File: src/rtl/btn_debounce_multi.sv
// Multi-channel push-button debouncer with press/release/long-press pulses.
// Optional auto-repeat pulses are compiled in with `define BTN_AUTOREPEAT_EN.
module btn_debounce_multi #(
  parameter int unsigned NUM_BTN      = 3,
  parameter int unsigned ACTIVE_LOW   = 1,
  parameter int unsigned DEBOUNCE_CYC = 2400,
  parameter int unsigned LONG_CYC     = 12000000,
  parameter int unsigned REPEAT_CYC   = 3000000
) (
  input  logic               Fg_CLK,
  input  logic               Ext_RESETn,
  input  logic [NUM_BTN-1:0] iExtBtn,
  output logic [NUM_BTN-1:0] oLevel,
  output logic [NUM_BTN-1:0] oPress,
  output logic [NUM_BTN-1:0] oRelease,
  output logic [NUM_BTN-1:0] oLong,
  output logic [NUM_BTN-1:0] oRepeat
);

  localparam int unsigned DW = $clog2(DEBOUNCE_CYC + 1);
  localparam int unsigned HW = $clog2(LONG_CYC + 1);
`ifdef BTN_AUTOREPEAT_EN
  localparam int unsigned RW = $clog2(REPEAT_CYC + 1);
`endif
  localparam logic [NUM_BTN-1:0] IDLE_PINS = {NUM_BTN{ACTIVE_LOW != 0}};

  typedef enum logic [1:0] {
    ST_IDLE    = 2'd0,
    ST_PRESSED = 2'd1,
    ST_LONG    = 2'd2
  } state_t;

  if (NUM_BTN < 1 || NUM_BTN > 16 || DEBOUNCE_CYC < 1 || LONG_CYC < 2 || REPEAT_CYC < 1)
  begin : g_param_check
    $error("btn_debounce_multi: parameter out of range");
  end

  // Two-flop synchroniser; reset loads the idle pin level so no false press follows reset.
  logic [NUM_BTN-1:0] r_sync1;
  logic [NUM_BTN-1:0] r_sync2;
  logic [NUM_BTN-1:0] w_pressed;

  always_ff @(posedge Fg_CLK or negedge Ext_RESETn) begin
    if (!Ext_RESETn) begin
      r_sync1 <= IDLE_PINS;
      r_sync2 <= IDLE_PINS;
    end else begin
      r_sync1 <= iExtBtn;
      r_sync2 <= r_sync1;
    end
  end

  assign w_pressed = r_sync2 ^ IDLE_PINS;

  for (genvar i = 0; i < NUM_BTN; i++) begin : g_ch
    logic [DW-1:0] r_deb_cnt;
    logic          r_stable;
    logic [HW-1:0] r_hold;
    state_t        r_state;
    logic          r_press;
    logic          r_release;
    logic          r_long;
    logic          w_accept;
    logic          w_accept_press;
    logic          w_accept_rel;
    logic          w_long_hit;

    assign w_accept       = (w_pressed[i] != r_stable) && (r_deb_cnt == DW'(DEBOUNCE_CYC - 1));
    assign w_accept_press = w_accept && !r_stable;
    assign w_accept_rel   = w_accept && r_stable;
    // A release accepted on the very edge the hold would mature wins over the long pulse.
    assign w_long_hit     = (r_state == ST_PRESSED) && (r_hold == HW'(LONG_CYC - 2)) && !w_accept_rel;

    always_ff @(posedge Fg_CLK or negedge Ext_RESETn) begin
      if (!Ext_RESETn) begin
        r_deb_cnt <= '0;
        r_stable  <= 1'b0;
      end else if (w_pressed[i] == r_stable) begin
        r_deb_cnt <= '0;
      end else if (w_accept) begin
        r_stable  <= w_pressed[i];
        r_deb_cnt <= '0;
      end else begin
        r_deb_cnt <= r_deb_cnt + DW'(1);
      end
    end

    always_ff @(posedge Fg_CLK or negedge Ext_RESETn) begin
      if (!Ext_RESETn) begin
        r_hold <= '0;
      end else if (!r_stable) begin
        r_hold <= '0;
      end else if (r_hold != HW'(LONG_CYC)) begin
        r_hold <= r_hold + HW'(1);
      end
    end

    // Channel FSM with its registered event pulses.
    always_ff @(posedge Fg_CLK or negedge Ext_RESETn) begin
      if (!Ext_RESETn) begin
        r_state   <= ST_IDLE;
        r_press   <= 1'b0;
        r_release <= 1'b0;
        r_long    <= 1'b0;
      end else begin
        r_press   <= w_accept_press;
        r_release <= w_accept_rel;
        r_long    <= w_long_hit;
        case (r_state)
          ST_IDLE: begin
            if (w_accept_press) r_state <= ST_PRESSED;
          end
          ST_PRESSED: begin
            if (w_accept_rel)    r_state <= ST_IDLE;
            else if (w_long_hit) r_state <= ST_LONG;
          end
          ST_LONG: begin
            if (w_accept_rel) r_state <= ST_IDLE;
          end
          default: r_state <= ST_IDLE;
        endcase
      end
    end

    assign oLevel[i]   = r_stable;
    assign oPress[i]   = r_press;
    assign oRelease[i] = r_release;
    assign oLong[i]    = r_long;

`ifdef BTN_AUTOREPEAT_EN
    logic [RW-1:0] r_rep_cnt;
    logic          r_repeat;

    // Repeat period starts at the long pulse; the release edge suppresses any pending pulse.
    always_ff @(posedge Fg_CLK or negedge Ext_RESETn) begin
      if (!Ext_RESETn) begin
        r_rep_cnt <= '0;
        r_repeat  <= 1'b0;
      end else begin
        r_repeat <= 1'b0;
        if ((r_state != ST_LONG) || w_accept_rel) begin
          r_rep_cnt <= '0;
        end else if (r_rep_cnt == RW'(REPEAT_CYC - 1)) begin
          r_rep_cnt <= '0;
          r_repeat  <= 1'b1;
        end else begin
          r_rep_cnt <= r_rep_cnt + RW'(1);
        end
      end
    end

    assign oRepeat[i] = r_repeat;
`else
    assign oRepeat[i] = 1'b0;
`endif
  end

endmodule
File: config.mk
export PLATFORM = ihp-sg13g2
export DESIGN_NAME = btn_debounce_multi
export DESIGN_NICKNAME = d
export VERILOG_FILES = /design/src/rtl/btn_debounce_multi.sv
export SDC_FILE = /design/constraint.sdc
export NUM_CORES = 1
export LEC_CHECK = 0
export BUFFER_PORTS_ARGS = -buffer_cell sg13g2_buf_2
export CAP_MARGIN = 20
export CORE_UTILIZATION = 35
export DETAILED_ROUTE_END_ITERATION = 6
export PLACE_DENSITY = 0.53
export SYNTH_ARGS = -nofsm -noshare
export SYNTH_HDL_FRONTEND = slang
export SYNTH_SLANG_ARGS = --single-unit
export TNS_END_PERCENT = 5
File: constraint.sdc
create_clock -name Fg_CLK -period 1.7 [get_ports Fg_CLK]
set_clock_uncertainty 0.2 [all_clocks]
set_input_delay 0.17 -clock Fg_CLK [delete_from_list [all_inputs] [get_ports Fg_CLK]]
set_output_delay 0.17 -clock Fg_CLK [all_outputs]
set_load 0.02 [all_outputs]
Word level (Yosys, flattened, before mapping) --
Index checks and enable logic that the tools add are counted.
Storage, ports and cells: flip-flop bits (word level) 132, output and inout bits 15, input port bits 5
Cells by class: eq/ne operators 33, add/sub/neg operators 6, mux-type cells 27, bitwise operators 4, reductions and logical operators 30
Operator list (count):
- 24-bit two-way mux | 6
- 24-bit by 1-bit adder with 24-bit output, second input constant | 3
- 24-bit equality test, second input constant | 3
- 12-bit two-way mux | 6
- 24-bit inequality test, second input constant | 3
- 12-bit by 1-bit adder with 12-bit output, second input constant | 3
- 12-bit equality test, second input constant | 3
- 2-bit two-way mux | 12
- 2-bit one-hot mux with 3 select lines | 3
- 1-bit logical AND | 15
- 2-bit inequality test, second input constant | 6
- 3-bit inequality test, second input constant | 3
- 3-bit AND reduction | 3
- 2-bit by 1-bit equality test with 1-bit output, second input constant | 3
- 2-bit equality test, second input constant | 3
- 1-bit logical NOT | 6
- 2-bit logical NOT | 3
- 2-bit by 1-bit inequality test with 1-bit output, second input constant | 3
- 2-bit AND reduction | 3
- 1-bit equality test | 3
- 1-bit inequality test | 3
- 1-bit NOT | 3
- 3-bit NOT | 1

Depth between registers and ports, before layout --
word-level depth 9, gate-level depth with buffers 8

Worst setup path after synthesis --
No wires, ideal clock.
kind register to register, start register g_ch[2].r_deb_cnt[0], end register g_ch[2].r_state[0], setup time 139 ps, stages on the path, launching flop included 6, arrival time 1052 ps, clock period less this slack 1391 ps, path slack 309 ps, path buffers 0, path through dfrbpq_1 > nand4_1 > nor2_2 > nand4_1 > or2_2 > a221oi_1
On the way: longest elaborated chain between the ends 7, elaborated cells on any way between the ends 12, those cells by class eq/ne (4); mux (2); reduce/logical (6)
RTL lines:
- start, declared | line 56 | logic [DW-1:0] r_deb_cnt;
- start signal, assigned | line 84 | r_deb_cnt <= r_deb_cnt + DW'(1);
- 12-bit equality test (*) | line 68 | assign w_accept = (w_pressed[i] != r_stable) && (r_deb_cnt == DW'(DEBOUNCE_CYC - 1));
- 1-bit logical AND (*) | line 68
- 1-bit logical AND | line 70 | assign w_accept_rel = w_accept && r_stable;
- 1-bit logical NOT | line 72 | assign w_long_hit = (r_state == ST_PRESSED) && (r_hold == HW'(LONG_CYC - 2)) && !w_accept_rel;
- 1-bit logical AND | line 72
- 3-bit inequality test (no line)
- 3-bit AND reduction (no line)
- end signal, assigned | line 101 | r_state <= ST_IDLE;
- end signal, assigned | line 111 | if (w_accept_press) r_state <= ST_PRESSED;
- end signal, assigned | line 114 | if (w_accept_rel) r_state <= ST_IDLE;
- end, declared | line 59 | state_t r_state;
Mark *: on every way between the ends. The rest lies on a longest branch, timed or not. A chain may end at the register's enable or synchronous reset.

Worst setup path after layout --
start register g_ch[0].r_hold[5], end register g_ch[0].r_hold[12]
On the way: longest elaborated chain between the ends 3, elaborated cells on any way between the ends 5, those cells by class add/sub (1); eq/ne (2); mux (2)
RTL lines:
- start, declared | line 58 | logic [HW-1:0] r_hold;
- start signal, assigned | line 94 | r_hold <= r_hold + HW'(1);
- 24-bit by 1-bit adder with 24-bit output | line 94
- 24-bit two-way mux | line 93 | end else if (r_hold != HW'(LONG_CYC)) begin
- 24-bit two-way mux | line 91 | end else if (!r_stable) begin
Several ways; a longest one is shown, not always the timed one. The select of a mux whose other input is x is not followed.

==> impl_metrics.toml <==
[finish]
drive_gt1_share_pct = 11.31
area_delta_synth_final_pct = 16.83
nets = 737
antenna_cells = 0

[yosys]
synth_compound_area_share_pct = 1.875
synthMuxAreaShare_pct = 0.1589
synth_cells = 645
synth_comb_area_leader = "simple AND/OR/NAND/NOR gates"
yosys.area_share.simple_pct = 24.92
syn_area_mm2 = 0.01142
synth_seq_area_share_pct = 56.64
synthXorXnorAreaFrac_pct = 12.33
avgSynthCellArea_um2 = 17.70
ys_ff_latch = 132
yosysUniqueCellTypes = 30
yosys_warnings = 1

[grt]
grt_pass1_vias = 4619
gr-total-overflow = 0
antenna_found_initial = 0
globalRouteTotalUtil_pct = 4.992
grt_max_degree = 17
grt_pass1_wl_um = 27870

[sta]
tightest_slew_ns = 0.3014
final.min_clock_period_ns = 1.553
fin_crit_sh_pct = 91.36
fanout_violations = 1
hold_slack_ns = 0.07254
rsz0062_at_grt = "yes"
setup_slack_ns = 0.1469
hold_viol_final = 0
slew_viol_final = 0
fmaxAchievable_mhz = 643.9
slew_headroom_pct = 87.98
setup_violations = 0

[drt]
wirelength_um = 16510
dr.pass1.iters = 5
vias = 4466
drc = 0
postRouteAntennaNets = 0
wire_per_inst_um = 22.50
drt-initial-drc-count = 196
vias_per_cell = 6.084

[clock_network]
insertion_delay_ns = 0.37
h-tree-depth = 5
cts-root-buf = "buf_8"
cts_buffers = 49
cts_tree = "done"
clock_sinks = 132
cts_setup_buffers = 0
cts.clk_slew.worst_paths_ns = 0.03
cts.path.max_buffers = 3

[floorplanning]
tapCellCount = 0
io_pins = 20
die_h_um = 215.6
start_util_pct = 35.70
core_mm2 = 0.03198
fp-row-count = 47
die_x_um = 215.6
die-area_mm2 = 0.04649

[pwr]
p_per_area_mw_per_mm2 = 618.9
p_total_w = 0.008255
power.share.clock_pct = 47.4
p_leak_nw = 1243
swShare_pct = 14.49
ir_drop_mv = 14.38
p_int_w = 0.007058
p_switching_w = 0.001196
p_seq_share_pct = 51.4
combPwrFrac_pct = 1.2

[place]
dp_slack_ns = 0.1393
place.gp.congestion = 0.4641
port-buffer-count = 16
dp_hpwl_um = 11620

[run_status]
status = "finished with violations"
violations = "fanout limit"

[critical_path]
critPathMaxStageDelay_ns = 0.22
r2r_cells = 7
start_kind = "register"
cp.required_ns = 1.74
cp_slowest_cell = "dfrbpq_1"
path_max_fanout = 8
path_cells = "nand4_1 -> nor4_2 -> buf_1 -> buf_1 -> nand3_1 -> xnor2_1 -> nor2_1"
end_kind = "register"
crit_arrival_ns = 1.60
worstSetupPathType = "reg2reg"
path_common_cell = "buf_1"

[worst_hold_path]
hold_path_depth = 3
hold_path_class = "in2reg"

[job]
timing.max_cap.violations = 0
## cell usage in the layout (no fill, tap or decap), types with 11 or more instances in the layout
cell type and instances:
and2_1 12, buf_1 40, buf_16 16, buf_2 27, buf_8 35, dfrbpq_1 132, inv_1 30, nand2_1 53
nand2b_1 15, nand3_1 35, nand4_1 34, nor2_1 112, nor3_1 13, nor4_1 19, o21ai_1 11, xnor2_1 39
xor2_1 58
## power by group through the flow
stage                     Combinational (W)  Sequential (W)  Clock [W]
after floorplan                   0.0000268         0.00427          0
after global placement            0.0000901         0.00428          0
after detailed placement          0.0000919         0.00428          0
after CTS                          0.000102         0.00424    0.00396
after global routing               0.000111         0.00425    0.00412
final                             0.0000994         0.00425    0.00391
## per-layer routing
layer / track usage, % / vias up / wire length, um
Metal5: 0 / - / 0
Metal4: 0.01904 / 0 / 168
Metal3: 7.519 / 52 / 6740
Metal2: 13.00 / 1998 / 9605
Metal1: - / 2416 / -
## sequential cells by signal, indices dropped and copies added, names as in the netlist
register        flops
g_ch.r_release      3
g_ch.r_stable       3
g_ch.r_long         3
r_sync2             3
g_ch.r_press        3
r_sync1             3
g_ch.r_state        6
g_ch.r_deb_cnt     36
g_ch.r_hold        72
## synth_stat cells
library cell	instances	share of area [%]
a21o_1	1	0.11
and3_1	5	0.56
inv_1	26	1.2
nor2b_1	4	0.32
nand2b_1	15	1.2
o21ai_1	11	0.87
xor2_1	58	7.4
buf_1	36	2.3
nor4_1	19	1.8
and2_1	12	0.95
or3_1	5	0.56
buf_2	6	0.48
dfrbpq_1	132	57
nand3_1	35	2.8
mux2_1	1	0.16
or2_1	4	0.32
a221oi_1	2	0.25
or4_1	2	0.25
nor4_2	2	0.38
nand2_1	53	3.4
nor2_2	2	0.19
and4_1	5	0.64
nor3_1	13	1.0
or2_2	1	0.095
nand4_1	34	3.2
nor2_1	112	7.1
nand3b_1	1	0.11
a21oi_1	8	0.64
tielo	1	0.064
xnor2_1	39	5.0
## cells by family (layout without fill, tap and decap cells)
kind of cell	Yosys count	after routing
and+or+nand+nor	324	324
muxes	1	1
buffers and inverters	68	155
xor gates and xnor gates	97	97
other	1	3
DFF	132	132
AOI/OAI and AO/OA	22	22
## layout make-up
| cell class | instances | area (um^2) |
|---|---|---|
| clock inverter | 4 | 21.77 |
| tie | 3 | 21.77 |
| fill | 1913 | 18640 |
| clock buffer | 49 | 1504 |
| inverter | 26 | 141.5 |
| timing repair buffer | 76 | 696.7 |
| multi-input combinational | 444 | 4485 |
| sequential | 132 | 6467 |
## through the flow
step                setup TNS [ns]  cells  util, %  instance area, um^2
finish                           0    734    41.71                13340
global route              -0.01287    734    41.71                13340
CTS                              0    734    41.70                13330
detailed placement               0    674    36.57                11690
global placement                 0    674    36.57                11690
floorplan                        0    647        -                11430
## worst paths after layout
path                            slack [ns]            endpoint                from
worst max-delay path                  0.15  g_ch[0].r_hold[12]   g_ch[0].r_hold[5]
worst min-delay path                  0.07          r_sync1[2]          iExtBtn[2]
worst max register to register        0.15  g_ch[0].r_hold[12]   g_ch[0].r_hold[5]
worst min register to register        0.08      g_ch[0].r_long  g_ch[0].r_state[1]
max in group asynchronous             0.58   g_ch[2].r_hold[0]          Ext_RESETn
min in group asynchronous             0.23          r_sync1[0]          Ext_RESETn
## worst max-delay path, delay by kind of cell, from the launching register on
family / cells / cell delay (ns)
and+or+nand+nor: 4 / 0.56
DFF: 1 / 0.22
xor gates and xnor gates: 1 / 0.12
buffers and inverters: 2 / 0.32
## what timing repair did
| item | 4_1_cts | 5_1_grt |
|---|---|---|
| endpoints found under the hold margin | 9 | 0 |
| endpoints found under the setup margin | 0 | 4 |
| hold buffers | 7 | 0 |
| gates resized for setup | 0 | 2 |
(Power assumes the default switching activity.)
